`config.mk`:
```
export PLATFORM = asap7
export DESIGN_NAME = baud_gen
export DESIGN_NICKNAME = d
export VERILOG_FILES = /design/src/rtl/baud_gen_pkg.sv /design/src/rtl/baud_prescaler.sv /design/src/rtl/baud_gen.sv
export SDC_FILE = /design/constraint.sdc
export NUM_CORES = 1
export LEC_CHECK = 0
export ABC_AREA = 1
export BUFFER_PORTS_ARGS = -buffer_cell BUFx2_ASAP7_75t_R
export CORE_ASPECT_RATIO = 0.75
export CORE_MARGIN = 1.2
export CORE_UTILIZATION = 35
export CORNER = TC
export CTS_CLUSTER_DIAMETER = 40
export DETAILED_ROUTE_END_ITERATION = 16
export HOLD_SLACK_MARGIN = 15.0
export PLACE_DENSITY_LB_ADDON = 0.3
export SLEW_MARGIN = 20
export SYNTH_ARGS = -nofsm -noshare
export SYNTH_HDL_FRONTEND = slang
export SYNTH_SLANG_ARGS = --single-unit
```
`constraint.sdc`:
```
# times in ps, capacitances in fF
create_clock -name clk -period 360 [get_ports clk]
set_input_delay 18 -clock clk [delete_from_list [all_inputs] [get_ports clk]]
set_output_delay 18 -clock clk [all_outputs]
set_load 0.5 [all_outputs]
```
`src/rtl/baud_gen_pkg.sv`:
```
// Shared constants, edge-priority decode and elaboration helpers for baud_gen.
package baud_gen_pkg;

  localparam int          DEFAULT_WIDTH      = 16;
  localparam int          DEFAULT_OVERSAMPLE = 16;
  localparam int unsigned DEFAULT_DIV        = 32'h0000_0067;

  // Divisors for a 12 MHz system clock at OVERSAMPLE = 16
  localparam int unsigned BAUD_DIV_12M_115200 = 6;
  localparam int unsigned BAUD_DIV_12M_9600   = 77;

  typedef enum logic [2:0] {
    ACT_RESET,
    ACT_RESYNC,
    ACT_LOAD,
    ACT_IDLE,
    ACT_COUNT
  } edge_act_e;

  function automatic int clog2(input int unsigned v);
    int r;
    r = 0;
    for (int unsigned i = 0; i < 32; i++) begin
      if ((64'd1 << i) < 64'(v)) r = int'(i) + 1;
    end
    return r;
  endfunction

  function automatic logic is_pow2(input int unsigned v);
    return (v != 0) && ((v & (v - 1)) == 0);
  endfunction

  function automatic edge_act_e edge_action(input logic rst_n, input logic resync,
                                            input logic div_load, input logic enable);
    if (!rst_n)        return ACT_RESET;
    else if (resync)   return ACT_RESYNC;
    else if (div_load) return ACT_LOAD;
    else if (!enable)  return ACT_IDLE;
    else               return ACT_COUNT;
  endfunction

endpackage

```
`src/rtl/baud_prescaler.sv`:
```
// Loadable divisor register and prescaler producing the oversample tick.
module baud_prescaler #(
  parameter int          WIDTH       = 16,
  parameter int unsigned DEFAULT_DIV = 32'h67
) (
  input  logic             clk,
  input  logic             rst_n,
  input  logic             enable,
  input  logic [WIDTH-1:0] div_in,
  input  logic             div_load,
  input  logic             resync,
  output logic             tick,
  output logic             os_pulse
);
  import baud_gen_pkg::*;

  logic [WIDTH-1:0] div_q;
  logic [WIDTH-1:0] cnt_q;
  edge_act_e        act;

  // tick marks an edge on which the prescaler wraps; the top uses it to step the phase
  always_comb begin
    act  = edge_action(rst_n, resync, div_load, enable);
    tick = (act == ACT_COUNT) && (cnt_q == div_q);
  end

  always_ff @(posedge clk) begin
    case (act)
      ACT_RESET: begin
        div_q    <= WIDTH'(DEFAULT_DIV);
        cnt_q    <= '0;
        os_pulse <= 1'b0;
      end
      ACT_RESYNC: begin
        if (div_load) div_q <= div_in;
        cnt_q    <= '0;
        os_pulse <= 1'b0;
      end
      ACT_LOAD: begin
        div_q    <= div_in;
        cnt_q    <= '0;
        os_pulse <= 1'b0;
      end
      ACT_COUNT: begin
        if (tick) begin
          cnt_q    <= '0;
          os_pulse <= 1'b1;
        end else begin
          cnt_q    <= cnt_q + WIDTH'(1);
          os_pulse <= 1'b0;
        end
      end
      default: begin
        cnt_q    <= '0;
        os_pulse <= 1'b0;
      end
    endcase
  end

endmodule

```
`src/rtl/baud_gen.sv`:
```
// Programmable baud generator: prescaler tick divided by OVERSAMPLE into new_clk.
module baud_gen #(
  parameter int          WIDTH       = baud_gen_pkg::DEFAULT_WIDTH,
  parameter int          OVERSAMPLE  = baud_gen_pkg::DEFAULT_OVERSAMPLE,
  parameter int unsigned DEFAULT_DIV = baud_gen_pkg::DEFAULT_DIV
) (
  input  logic             clk,
  input  logic             rst_n,
  input  logic             enable,
  input  logic [WIDTH-1:0] div_in,
  input  logic             div_load,
  input  logic             resync,
  output logic             os_pulse,
  output logic             new_clk,
  output logic             clk_pulse
);
  import baud_gen_pkg::*;

  localparam int            PW   = clog2(OVERSAMPLE);
  localparam logic [PW-1:0] HALF = PW'(OVERSAMPLE / 2);

  generate
    if (!is_pow2(OVERSAMPLE) || OVERSAMPLE < 2) begin : g_bad_oversample
      $error("baud_gen: OVERSAMPLE must be a power of two and at least 2");
    end
  endgenerate

  logic          tick;
  logic [PW-1:0] ph_q;
  logic [PW-1:0] ph_next;
  edge_act_e     act;

  baud_prescaler #(
    .WIDTH       (WIDTH),
    .DEFAULT_DIV (DEFAULT_DIV)
  ) u_prescaler (
    .clk      (clk),
    .rst_n    (rst_n),
    .enable   (enable),
    .div_in   (div_in),
    .div_load (div_load),
    .resync   (resync),
    .tick     (tick),
    .os_pulse (os_pulse)
  );

  // ph wraps naturally at OVERSAMPLE because its width is exactly log2(OVERSAMPLE)
  always_comb begin
    act     = edge_action(rst_n, resync, div_load, enable);
    ph_next = ph_q + PW'(1);
  end

  always_ff @(posedge clk) begin
    case (act)
      ACT_RESET, ACT_RESYNC, ACT_IDLE: begin
        ph_q      <= '0;
        new_clk   <= 1'b0;
        clk_pulse <= 1'b0;
      end
      ACT_LOAD: begin
        clk_pulse <= 1'b0;
      end
      ACT_COUNT: begin
        if (tick) begin
          ph_q      <= ph_next;
          new_clk   <= (ph_next >= HALF);
          clk_pulse <= (ph_next == HALF);
        end else begin
          clk_pulse <= 1'b0;
        end
      end
      default: begin
        ph_q      <= '0;
        new_clk   <= 1'b0;
        clk_pulse <= 1'b0;
      end
    endcase
  end

endmodule

```
Yosys cells after proc, flatten, opt, wreduce, memory -nomap -nowiden
Index checks and enable logic that the tools add are counted.
- bits in registers: 39
- bits in latches: 0
- memory bits (writable): 0
- ROM bits: 0
- bits of input ports: 21
- output and inout bits: 3
- logic and storage cells: 36
- memories kept: 0
- add/sub/neg operators: 2
- multiply operators: 0
- div/mod/pow operators: 0
- magnitude comparators: 1
- eq/ne operators: 7
- shift operators: 0
- multiplexer cells: 11
- bitwise gates (word level): 2
- reduce and logical (&&, ||, !) cells: 7
- operators with widths (operator ; count):
    one-hot mux 16 bit (3 select lines) ; 1
    adder 16 x 1 -> 16 bit, second input constant ; 1
    equality test 16 bit ; 1
    2-to-1 mux 16 bit ; 1
    2-to-1 mux 3 bit ; 4
    one-hot mux 4 bit (2 select lines) ; 1
    AND reduction 2 bit ; 3
    adder 4 x 1 -> 4 bit, second input constant ; 1
    equality test 4 bit, second input constant ; 1
    greater-or-equal comparator 4 bit, second input constant ; 1
    2-to-1 mux 4 bit ; 1
    != test 2 bit, second input constant ; 2
    equality test 3 x 1 -> 1 bit, second input constant ; 1
    equality test 3 x 2 -> 1 bit, second input constant ; 1
    equality test 3 bit, second input constant ; 1
    zero test 3 bit ; 1
    nonzero test 3 bit ; 1
    2-to-1 mux 1 bit ; 2
    NOT 1 bit ; 2
    one-hot mux 1 bit (2 select lines) ; 1
    OR reduction 2 bit ; 1
    logical AND 1 bit ; 1

Longest topological paths before layout
Gate-level depths: netlist (run 1).
- depth after elaboration: 8
- gate-level depth with buffers: 8
- depth with buffers taken out: 8

Hierarchy
A second synthesis (run 1) with hierarchy kept.
- cell total of the unflattened synthesis: 212
- area, all modules: 30.210 um2
- modules (own cells, without submodules) (module ; times used ; cells an instance ; area each (um2)):
    baud_prescaler ; 1 ; 171 ; 24.611
    baud_gen ; 1 ; 41 ; 5.599

Worst setup path after synthesis (run 1)
No wires, ideal clock.
- path kind: reg-to-reg
- from: register u_prescaler.cnt_q[0]
- to: register u_prescaler.cnt_q[13]
- arrival: 251.1 ps
- data required time: 340.6 ps
- path slack: 89.4 ps
- stages on the path, launching flop included: 8
- path buffers: 1
- clock period less this slack: 270.6 ps
- cell sequence: DFFHQNx1 XOR2x1 NOR2x1 NAND2x2 NOR2x2 AOI21x1 BUFx6f AND3x4
- cells in the longest elaborated chain, start to end: 3
- elaborated cells on any way between the ends: 4
- classes of those cells: add/sub (1); eq/ne (1); reduce/logical (2)
- ends and longest elaborated chain (what ; RTL line ; RTL):
    from (decl) ; baud_prescaler.sv:18 ; logic [WIDTH-1:0] cnt_q;
    from (signal assigned) ; baud_prescaler.sv:49 ; cnt_q <= cnt_q + WIDTH'(1);
    branches (longest 3 deep; another with adder 16 x 1 -> 16 bit) ; -- ;
Parallel ways; which one is timed is not known.
A chain may end at the register's enable or synchronous reset.

Worst setup path in the final report (run 1)
- from: register u_prescaler.cnt_q[0]
- to: register u_prescaler.cnt_q[15]
The elaborated chain is that of the path after synthesis.

==> impl_metrics.env, run 1 <==
export IMPL_status="completed"
export IMPL_seqCellArea_um2=11.37
export IMPL_drive_above_1_share=0.3929
export IMPL_wire_per_inst_um=1.304
export IMPL_cpLargestDelayFamily="simple AND/OR/NAND/NOR gates"
export IMPL_worst_pin_slew_ps=105.8
export IMPL_synthArstFlopShare=0
export IMPL_ir_worst_vdd_mv=3.736
export IMPL_hpwlAfterDp_um=380.2
export IMPL_max_clock_freq_mhz=3714
export IMPL_power_density_nw_per_um2=6391
export IMPL_dp_slack_ps=86.90
export IMPL_io_pins=24
export IMPL_reg2reg_depth=6
export IMPL_slew_headroom=0.6692
export IMPL_r2r_start="u_prescaler.cnt_q[0]"
export IMPL_skew_ps=3.955
export IMPL_vias=1950
export IMPL_worstSetupEndpoint="u_prescaler.cnt_q[15]"
export IMPL_finalHoldViolations=0
export IMPL_crit_chain="NOR2x1, AND4x1, NAND3x1, NOR2x1, AND2x2, NOR2x1"
export IMPL_syn_area_um2=32.43
export IMPL_postRouteAntennaNets=0
export IMPL_fin_crit_ps=269.2
export IMPL_grt_pass1_vias=2013
export IMPL_multiInputGateArea_um2=18.88
export IMPL_drtIter0Drc=14
export IMPL_core_um2=89.67
export IMPL_path_buf_inv=0
export IMPL_syn_num_nets=254
export IMPL_grt_overflow_total=0
export IMPL_crit_path_frequent_cell="NOR2x1"
export IMPL_synth_area_leaders="DFFHQNx1, NAND2x1, AND3x4"
export IMPL_setup_reg_to_reg_worst_slack_ps=91
export IMPL_cp_required_ps=405
export IMPL_critPathArrivalTime_ps=314
export IMPL_cts_root_buf="BUFx4"
export IMPL_fp_row_count=30
export IMPL_ys_seq_area_frac=0.3507
export IMPL_grt_first_pass_wirelength_um=843
export IMPL_cap_viol_max_count=0
export IMPL_antenna_cells=0
export IMPL_track_usage=0.04554
export IMPL_synthFlopType="DFFHQNx1"
export IMPL_leakagePower_nw=33.54
export IMPL_syn_inst=233
export IMPL_clk_pin_slew_ps=22
export IMPL_grt_max_degree=18
export IMPL_rsz0062_at_grt="false"
export IMPL_avgSynthCellArea_um2=0.1392
export IMPL_worstSkewPairLatency_ps=56
export IMPL_cts_sinks=39
export IMPL_fin_util=0.4446
export IMPL_globalplace_congestion=0.5183
export IMPL_fin_ws_ps=90.77
export IMPL_vias_per_cell=5.299
export IMPL_period_share=0.7479
export IMPL_fillCellCount=454
export IMPL_first_pass_iters=3
export IMPL_crit_path_max_incr_delay_ps=78
export IMPL_cp_depth=6
export IMPL_synth_top_area_frac=0.3507
export IMPL_crit_path_end_kind="flip-flop"
export IMPL_grt_m3_usage=0.08584
export IMPL_port_buffers=23
export IMPL_crit_path_top_delay_cell="DFFHQNx1"
export IMPL_synth_largest_area_cell="DFFHQNx1"
export IMPL_h_tree_depth=2
export IMPL_finalMaxSlewViolations=0
export IMPL_floorplan_initialDensity=0.3616
export IMPL_syn2layout_area_growth_pct=22.93
export IMPL_clockBufferDepth=2
export IMPL_gr_usage_m2=0.1031
export IMPL_setup_viol=0
export IMPL_numCtsBuffers=5
export IMPL_busiest_layer="M2"
export IMPL_drt_wl_total_um=480
export IMPL_whs_ps=15.59
export IMPL_m4_usage=0.01841
export IMPL_worstSetupStartpoint="u_prescaler.cnt_q[0]"
export IMPL_tns_ps=0
export IMPL_die_area_um2=145.1
export IMPL_r2r_end="u_prescaler.cnt_q[15]"
export IMPL_crit_fanout=7
export IMPL_cts_tree="done"
export IMPL_power_w=0.0002547
export IMPL_start_kind="flip-flop"
export IMPL_crit_type="flip-flop to flip-flop"
export IMPL_drc=0
export IMPL_synth_seq_cells=39
export IMPL_synth_cell_types=29
export IMPL_yosys_warnings=1
export IMPL_die_width_um=13.51
export IMPL_fin_nets=328
export IMPL_postCtsSetupRepairBufs=0
export IMPL_hold_path_class="input pin to flip-flop"
export IMPL_die_y_um=10.74
[synthesized netlist by cell type, types with 3 or more instances]
cell type  count
AND2x2         7
AND3x1         6
AND3x4        10
AO21x1         3
AO22x1        11
AOI22x1        5
BUFx2          3
DFFHQNx1      39
INVx1         36
NAND2x1       29
NAND2x2        5
NAND3x1        8
NOR2x1        21
NOR2x2         3
OAI21x1        7
XNOR2x1        8
XNOR2x2       11
XOR2x1         8
[final cells by class]
type                       count  area share
tap                           60     0.04389
multi-input combinational    151      0.4737
inverter                      38     0.04316
timing repair buffer          72      0.1324
clock buffer                   8     0.02158
sequential                    39      0.2853
[worst min-delay path: stages]
cell,delay [ps]
BUFx2,19
NOR2x2,31
AOI22x1,15
[kinds of logic after synthesis]
| family | share of synthesized area |
|---|---|
| XOR/XNOR | 0.1457 |
| AND/OR/NAND/NOR | 0.3291 |
| AO/OA/AOI/OAI | 0.1075 |
| flip-flops | 0.3507 |
| buffers and inverters | 0.06700 |
[metrics by stage]
| step | cell area [um2] | std cells |
|---|---|---|
| detailed placement | 35.58 | 313 |
| floorplan | 32.43 | 233 |
| global route | 39.86 | 368 |
| finish | 39.86 | 368 |
| CTS | 39.86 | 368 |
| global placement | 35.58 | 313 |
[registers in the layout (all words and copies together) (netlist names)]
signal,flops
clk_pulse,1
new_clk,1
ph_q,4
u_prescaler.cnt_q,16
u_prescaler.div_q,16
u_prescaler.os_pulse,1
[layer usage]
metal  routed length [um]  up-vias
M2                    218     1021
M7                      0        -
M3                    216       61
M6                      0        0
M5                     16        0
M1                      -      850
M4                     28       18
[timing repair]
item | CTS | global route
hold buffers | 47 | 0
gates resized for setup | 0 | 0
hold endpoints to repair | 18 | 0
[worst min path at each step]
stage,from,endpoint,slack (ps),cells after the start
6_report,div_load,u_prescaler.div_q[2],16,3
5_1_grt,div_in[9],u_prescaler.div_q[9],15,4
4_1_cts,div_load,u_prescaler.div_q[2],15,3
3_5_place_dp,div_in[1],u_prescaler.div_q[1],43,3
3_3_place_gp,div_in[1],u_prescaler.div_q[1],43,3
2_1_floorplan,div_in[0],u_prescaler.div_q[0],24,2
[layout by cell type (no fill, tap or decap), types with 8 or more instances in the layout]
cell	instances
BUFx2	72
DFFHQNx1	39
INVx1	36
NAND2x1	29
NOR2x1	21
XNOR2x2	11
AO22x1	11
AND3x4	10
XNOR2x1	8
XOR2x1	8
NAND3x1	8
[power breakdown]
group / internal [W] / leakage (nW) / total [W] / switching [W]
Combinational: 0.0000204 / 23.9 / 0.0000368 / 0.0000164
Clock: 0.0000422 / 1.04 / 0.0000828 / 0.0000407
Sequential: 0.000131 / 8.61 / 0.000135 / 0.00000400
No activity file was read; power rests on OpenSTA's default activity.
==> run 2: changes to the inputs <==
--- a/config.mk
+++ b/config.mk
@@ -5,7 +5,7 @@
 export SDC_FILE = /design/constraint.sdc
 export NUM_CORES = 1
 export LEC_CHECK = 0
-export ABC_AREA = 1
+export ABC_AREA = 0
 export BUFFER_PORTS_ARGS = -buffer_cell BUFx2_ASAP7_75t_R
 export CORE_ASPECT_RATIO = 0.75
 export CORE_MARGIN = 1.2
==> constraint.sdc (replaced) <==
# times in ps, capacitances in fF
create_clock -name clk -period 270 [get_ports clk]
set_input_delay 13.5 -clock clk [delete_from_list [all_inputs] [get_ports clk]]
set_output_delay 13.5 -clock clk [all_outputs]
set_load 0.5 [all_outputs]
==> run 2 against run 1 <==
  * Core utilization up 4.2 points
  * Total power grew 35%
  * First-iteration DRC count increased to 4.5 times the previous value
  * Combinational power increased by 11%
  * Maximum frequency grew 0.82%
  * Count of clock-buffer cells in the layout is 1 lower
  * Clock power up 52%
  * Routed wire length up 7.5%
  * Via count rose by 3.0%
  * Cell count down 9.2%
  * Hold slack better by 1.6 ps
  * Die area down 14%
  * Largest power group unchanged
==> impl_metrics.env, run 2 <==
export IMPL_status="completed"
export IMPL_crit_chain="OR4x1, OR3x2, OR5x1, XOR2x2, AND2x4"
export IMPL_skew_ps=6.297
export IMPL_fp_row_count=27
export IMPL_vias=2008
export IMPL_fin_nets=300
export IMPL_cts_root_buf="BUFx2"
export IMPL_antenna_cells=0
export IMPL_cts_sinks=39
export IMPL_finalMaxSlewViolations=0
export IMPL_ys_seq_area_frac=0.4232
export IMPL_die_area_um2=125.0
export IMPL_yosys_warnings=1
export IMPL_wire_per_inst_um=1.545
export IMPL_drtIter0Drc=63
export IMPL_crit_fanout=4
export IMPL_fin_util=0.4865
export IMPL_crit_path_max_incr_delay_ps=73
export IMPL_worst_pin_slew_ps=97.22
export IMPL_globalplace_congestion=0.5575
export IMPL_power_w=0.0003449
export IMPL_drive_above_1_share=0.5429
export IMPL_r2r_start="u_prescaler.cnt_q[5]"
export IMPL_fin_ws_ps=2.952
export IMPL_top_layer_used="M5"
export IMPL_p_sw_frac=0.2318
export IMPL_critPathArrivalTime_ps=310
export IMPL_h_tree_depth=2
export IMPL_synthTopCellsByCount="DFFHQNx1, NAND2x1, AND3x1"
export IMPL_first_pass_iters=2
export IMPL_syn_area_um2=26.87
export IMPL_cts_tree="done"
export IMPL_yosys_cell_count_top_type="DFFHQNx1"
export IMPL_pwr_share_seq=0.517
export IMPL_syn_inst=191
export IMPL_die_width_um=12.52
export IMPL_worstSkewPairLatency_ps=56
export IMPL_synth_largest_area_cell="DFFHQNx1"
export IMPL_combPwrFrac=0.119
export IMPL_layout_common_cells="BUFx2, DFFHQNx1, NAND2x1, BUFx3, AND3x1"
export IMPL_worstSetupStartpoint="u_prescaler.cnt_q[5]"
export IMPL_hp_start="rst_n"
export IMPL_fin_crit_ps=267.0
export IMPL_p_int_w=0.0002649
export IMPL_dp_slack_ps=2.157
export IMPL_hpwlAfterDp_um=344.1
export IMPL_track_usage=0.05143
export IMPL_synth_cell_types=27
export IMPL_vias_per_cell=6.012
export IMPL_grt_max_degree=34
export IMPL_clockPowerShare=0.365
export IMPL_power_switching_w=0.00007994
export IMPL_slew_headroom=0.6962
export IMPL_clockBufferDepth=2
export IMPL_floorplan_initialDensity=0.3670
export IMPL_start_kind="flip-flop"
export IMPL_cap_viol_max_count=0
export IMPL_synth_area_leaders="DFFHQNx1, NAND2x1, XOR2x2"
export IMPL_finalHoldViolations=0
export IMPL_dr_wl_m4_um=41
export IMPL_ir_worst_vdd_mv=3.834
export IMPL_io_pins=24
export IMPL_avgSynthCellArea_um2=0.1407
export IMPL_crit_path_end_kind="flip-flop"
export IMPL_rsz0062_at_grt="true"
export IMPL_port_buffers=23
export IMPL_max_clock_freq_mhz=3745
export IMPL_setup_viol=0
export IMPL_synth_seq_cells=39
export IMPL_drt_m2_wl_um=237
export IMPL_drc=0
export IMPL_final_common_cell="BUFx2"
export IMPL_die_y_um=9.988
export IMPL_period_share=0.9891
export IMPL_syn_num_nets=212
export IMPL_cp_required_ps=313
export IMPL_routed_wl_m3_um=219
export IMPL_syn2layout_area_growth_pct=32.56
export IMPL_crit_path_top_delay_cell="DFFHQNx1"
export IMPL_hold_path_class="input pin to flip-flop"
export IMPL_clk_pin_slew_ps=40
export IMPL_core_um2=73.22
export IMPL_grt_first_pass_wirelength_um=808
export IMPL_leakagePower_nw=33.20
export IMPL_synthFlopType="DFFHQNx1"
export IMPL_synthArstFlopShare=0
export IMPL_power_density_nw_per_um2=9683
export IMPL_grt_overflow_total=0
export IMPL_synth_top_area_frac=0.4232
export IMPL_grt_pass1_vias=1797
export IMPL_crit_type="flip-flop to flip-flop"
export IMPL_postRouteAntennaNets=0
export IMPL_reg_top3="u_prescaler.cnt_q x16, u_prescaler.div_q x16, ph_q x4"
export IMPL_drt_wl_total_um=516
export IMPL_numCtsBuffers=5
run 2: cell count changes after synthesis, sizes merged, moves of 4 or more:
cell   delta
OAI21     -4
OA211    +12
INV      -28
OR3      +10
OR2       +9
OR4       +6
XNOR2    -10
NOR2     -18
AOI22     -5
AO22     -11
NAND3     -8
NAND2     -8
run 2: what timing repair did:
item / 4_1_cts / 5_1_grt
pin swaps: 0 / 2
endpoints found under the hold margin: 21 / 0
setup endpoints to repair: 1 / 10
hold buffers: 46 / 0
setup buffers: 1 / 0
gates cloned: 0 / 1
resized for setup: 0 / 0
run 2: layer usage:
metal,vias up,track usage
M7,-,0
M6,0,0
M5,0,0.01869
M4,16,0.01890
M3,92,0.08546
M2,1066,0.1302
M1,834,-
run 2: layout make-up:
cell class / count / area (um2)
well taps: 54 / 1.575
repair buffers: 85 / 6.430
clock inverters: 1 / 0.1021
clock buffers: 7 / 0.9185
fillers: 343 / 37.60
multi-input cells: 138 / 14.78
flip-flops and latches: 39 / 11.37
inverters: 10 / 0.4374
run 2: worst paths after layout:
path | slack (ps) | cells past startpoint | endpoint
min | 17 | 3 | u_prescaler.div_q[2]
max reg2reg | 3 | 5 | u_prescaler.cnt_q[15]
max | 3 | 5 | u_prescaler.cnt_q[15]
min reg2reg | 68 | 2 | u_prescaler.div_q[0]
run 2: stage by stage:
stage                     hold WS, ps  instance area (um2)  TNS [ps]  std cells
after detailed placement        49.33                31.06         0        278
after global routing            18.00                35.62    -5.996        334
after global placement          49.13                31.06         0        278
after CTS                       15.78                35.52         0        333
after floorplan                 32.90                26.87    -19.98        191
final                           17.18                35.62         0        334
run 2: critical path, delay by kind of cell (launching register included):
| family | cells | cell delay [ps] |
|---|---|---|
| XOR/XNOR | 1 | 37 |
| flip-flops | 1 | 73 |
| AND/OR/NAND/NOR | 4 | 146 |
run 2: power by group through the flow:
stage | Clock (W) | Sequential [W] | Combinational (W)
CTS | 0.000127 | 0.000178 | 0.0000405
global placement | 0 | 0.000186 | 0.0000286
finish | 0.000126 | 0.000178 | 0.0000409
floorplan | 0 | 0.000185 | 0.0000218
global route | 0.000132 | 0.000179 | 0.0000430
detailed placement | 0 | 0.000186 | 0.0000287
run 2: logic make-up after synthesis:
group / count (synthesis) / share of synthesized area
buf+inv: 15 / 0.03039
simple gates: 90 / 0.3066
xor+xnor: 21 / 0.1253
compound gates: 26 / 0.1145
flops: 39 / 0.4232
==> run 3: changes to the inputs <==
--- a/config.mk
+++ b/config.mk
@@ -14,8 +14,10 @@
 export CTS_CLUSTER_DIAMETER = 40
 export DETAILED_ROUTE_END_ITERATION = 16
 export HOLD_SLACK_MARGIN = 15.0
-export PLACE_DENSITY_LB_ADDON = 0.3
+export SETUP_SLACK_MARGIN = 5.0
 export SLEW_MARGIN = 20
 export SYNTH_ARGS = -nofsm -noshare
 export SYNTH_HDL_FRONTEND = slang
+export SYNTH_HIERARCHICAL = 1
+export SYNTH_MINIMUM_KEEP_SIZE = 0
 export SYNTH_SLANG_ARGS = --single-unit
==> run 3 against run 2 <==
  * The flow now finishes with violations (negative setup slack)
  * Non-clock buffer count increased by 30
  * Worst setup slack got worse by 35 ps
  * Sequential power about the same
  * Area after synthesis decreased by 3.4%
  * Via count increased by 0.70%
  * Sequential share of layout area decreased by 1.4 points
  * Maximum frequency decreased by 12%
  * Final area increased by 4.4%
  * Register-to-register slack got worse by 35 ps
  * Synthesized cell count decreased by 3.7%
  * Global-route usage increased by 0.065 points
  * Die area decreased by 2.7%
  * Highest routed layer unchanged
==> impl_metrics.env, run 3 <==
export IMPL_syn_area_um2=25.95
export IMPL_drtIter0Drc=40
export IMPL_place_area_um2=32.92
export IMPL_worstSetupEndpoint="ph_q[3]"
export IMPL_synth_largest_area_cell="DFFHQNx1"
export IMPL_dp_slack_ps=-32.40
export IMPL_synth_seq_cells=39
export IMPL_status="finished with violations"
export IMPL_r2r_start="u_prescaler/cnt_q[0]"
export IMPL_port_buffers=23
export IMPL_finalMaxSlewViolations=0
export IMPL_fillCellCount=360
export IMPL_p_sw_frac=0.2309
export IMPL_cts_tree="done"
export IMPL_core_um2=72.04
export IMPL_vias=2022
export IMPL_gr_usage_m2=0.1224
export IMPL_setup_reg_to_reg_worst_slack_ps=-33
export IMPL_start_kind="flip-flop"
export IMPL_crit_path_end_kind="flip-flop"
export IMPL_io_pins=24
export IMPL_rsz0062_at_grt="true"
export IMPL_m4_usage=0.01618
export IMPL_finalHoldViolations=0
export IMPL_worstSetupStartpoint="u_prescaler/cnt_q[0]"
export IMPL_h_tree_depth=2
export IMPL_fin_crit_ps=302.5
export IMPL_synth_cell_types=27
export IMPL_busiest_layer="M2"
export IMPL_synthFlopType="DFFHQNx1"
export IMPL_fin_ws_ps=-32.51
export IMPL_violations="negative setup slack"
export IMPL_period_share=1.120
export IMPL_hpwlAfterDp_um=352.5
export IMPL_globalplace_congestion=0.5407
export IMPL_grt_overflow_total=0
export IMPL_combPwrFrac=0.150
export IMPL_reg2reg_depth=8
export IMPL_tns_ps=-234.9
export IMPL_track_usage=0.05208
export IMPL_clockBufferDepth=2
export IMPL_syn_inst=184
export IMPL_floorplan_initialDensity=0.3602
export IMPL_grt_max_degree=21
export IMPL_antenna_cells=0
export IMPL_cp_required_ps=311
export IMPL_grt_first_pass_wirelength_um=834
export IMPL_r2r_end="ph_q[3]"
export IMPL_wire_per_inst_um=1.385
export IMPL_final_common_cell="BUFx2"
export IMPL_power_density_nw_per_um2=8630
export IMPL_clockPowerShare=0.297
export IMPL_vias_per_cell=5.680
export IMPL_ir_worst_vdd_mv=2.576
export IMPL_leakagePower_nw=37.32
export IMPL_die_y_um=9.857
export IMPL_ys_seq_area_frac=0.4382
export IMPL_critPathArrivalTime_ps=344
export IMPL_max_clock_freq_mhz=3306
export IMPL_syn_num_nets=205
export IMPL_worst_pin_slew_ps=63.29
export IMPL_grt_pass1_vias=1934
export IMPL_fp_row_count=27
export IMPL_yosys_cell_count_top_type="DFFHQNx1"
export IMPL_synth_top_area_frac=0.4382
export IMPL_yosys_warnings=33
export IMPL_avgSynthCellArea_um2=0.1410
export IMPL_hold_path_class="input pin to flip-flop"
export IMPL_cap_viol_max_count=0
export IMPL_skew_ps=5.620
export IMPL_slew_headroom=0.8022
export IMPL_layout_common_cells="BUFx2, BUFx3, DFFHQNx1, NAND2x1, XNOR2x2"
export IMPL_fin_area_um2=37.19
export IMPL_clk_pin_slew_ps=34
export IMPL_cts_sinks=39
export IMPL_synthArstFlopShare=0
export IMPL_worstSkewPairLatency_ps=53
export IMPL_pwr_share_seq=0.553
export IMPL_reg_top3="u_prescaler/cnt_q x16, u_prescaler/div_q x16, ph_q x4"
export IMPL_grt_m3_usage=0.09665
export IMPL_setup_viol=12
export IMPL_power_switching_w=0.00007412
export IMPL_numCtsBuffers=5
export IMPL_cts_root_buf="BUFx2"
export IMPL_crit_type="flip-flop to flip-flop"
export IMPL_multiInputGateArea_um2=13.63
export IMPL_fin_nets=322
export IMPL_syn2layout_area_growth_pct=43.32
export IMPL_crit_fanout=6
export IMPL_drc=0
export IMPL_die_area_um2=121.7
export IMPL_synth_area_leaders="DFFHQNx1, XNOR2x2, NAND2x1"
export IMPL_die_width_um=12.34
export IMPL_synthTopCellsByCount="DFFHQNx1, NAND2x1, XNOR2x2"
export IMPL_p_int_w=0.0002468
export IMPL_drt_wl_total_um=493
export IMPL_drive_above_1_share=0.5861
export IMPL_seqCellArea_um2=11.37
export IMPL_postRouteAntennaNets=0
export IMPL_first_pass_iters=3
-- run 3: changes by cell type in the layout (fill, tap and decap cells not counted), moves of 4 or more --
cell	change
BUFx2	-4
BUFx3	+34
NOR2x1	-4
OR3x1	-5
XNOR2x2	+8
XOR2x2	-9
-- run 3: layout make-up --
| cell class | count | area share |
|---|---|---|
| multi-input cells | 126 | 0.3665 |
| repair buffers | 115 | 0.2489 |
| inverters | 14 | 0.01725 |
| well taps | 54 | 0.04234 |
| flip-flops and latches | 39 | 0.3058 |
| clock buffers | 8 | 0.01921 |
-- run 3: metrics by stage --
stage               utilization  total power [W]  cells  hold WS, ps
floorplan                     -        0.0002070    184        32.90
global placement         0.4570        0.0002230    302        49.42
detailed placement       0.4570        0.0002230    302        49.51
CTS                      0.5135        0.0003218    355        15.37
global route             0.5163        0.0003297    356        15.33
finish                   0.5163        0.0003210    356        17.49
-- run 3: cell families (layout without fill, tap and decap cells) --
kind of cell,count (synthesis),count (layout),share of synthesized area
compound gates,29,29,0.1202
xor+xnor,20,20,0.1236
buf+inv,19,137,0.03876
flops,39,39,0.4382
simple gates,77,77,0.2792
-- run 3: how the worst min path moves through the flow --
stage          startpoint                    end  depth (start not counted)
2_1_floorplan  div_in[10]  u_prescaler/div_q[10]                          1
3_3_place_gp    div_in[9]   u_prescaler/div_q[9]                          2
3_5_place_dp    div_in[8]   u_prescaler/div_q[8]                          2
4_1_cts          div_load   u_prescaler/os_pulse                          4
5_1_grt            enable                ph_q[1]                          4
6_report           enable                ph_q[1]                          4
-- run 3: critical path, stage by stage, from the launching register on --
cell and delay [ps]:
DFFHQNx1 67, XNOR2x2 34, AND4x1 27, AND5x1 41, NAND2x1 15, NOR2x1 17
AND5x2 41, AO32x1 27, OA21x2 21
-- run 3: routing by layer --
layer / vias to the layer above / routed length (um) / part of all wire
M7: - / 0 / 0
M4: 21 / 30 / 0.061
M2: 1047 / 220 / 0.45
M1: 864 / - / -
M3: 90 / 222 / 0.45
M6: 0 / 0 / 0
M5: 0 / 20 / 0.041
-- run 3: power by group through the flow --
stage	sequential, W	clock (W)	combinational, W
finish	0.000178	0.0000954	0.0000480
global route	0.000178	0.000101	0.0000503
detailed placement	0.000185	0	0.0000378
CTS	0.000178	0.0000966	0.0000475
global placement	0.000185	0	0.0000379
floorplan	0.000185	0	0.0000217
-- run 3: repair_timing --
action / 4_1_cts / 5_1_grt
resized for setup: 0 / 2
pin swaps: 12 / 6
endpoints found under the setup margin: 14 / 15
hold buffers: 40 / 0
setup buffers: 6 / 1
endpoints found under the hold margin: 22 / 0
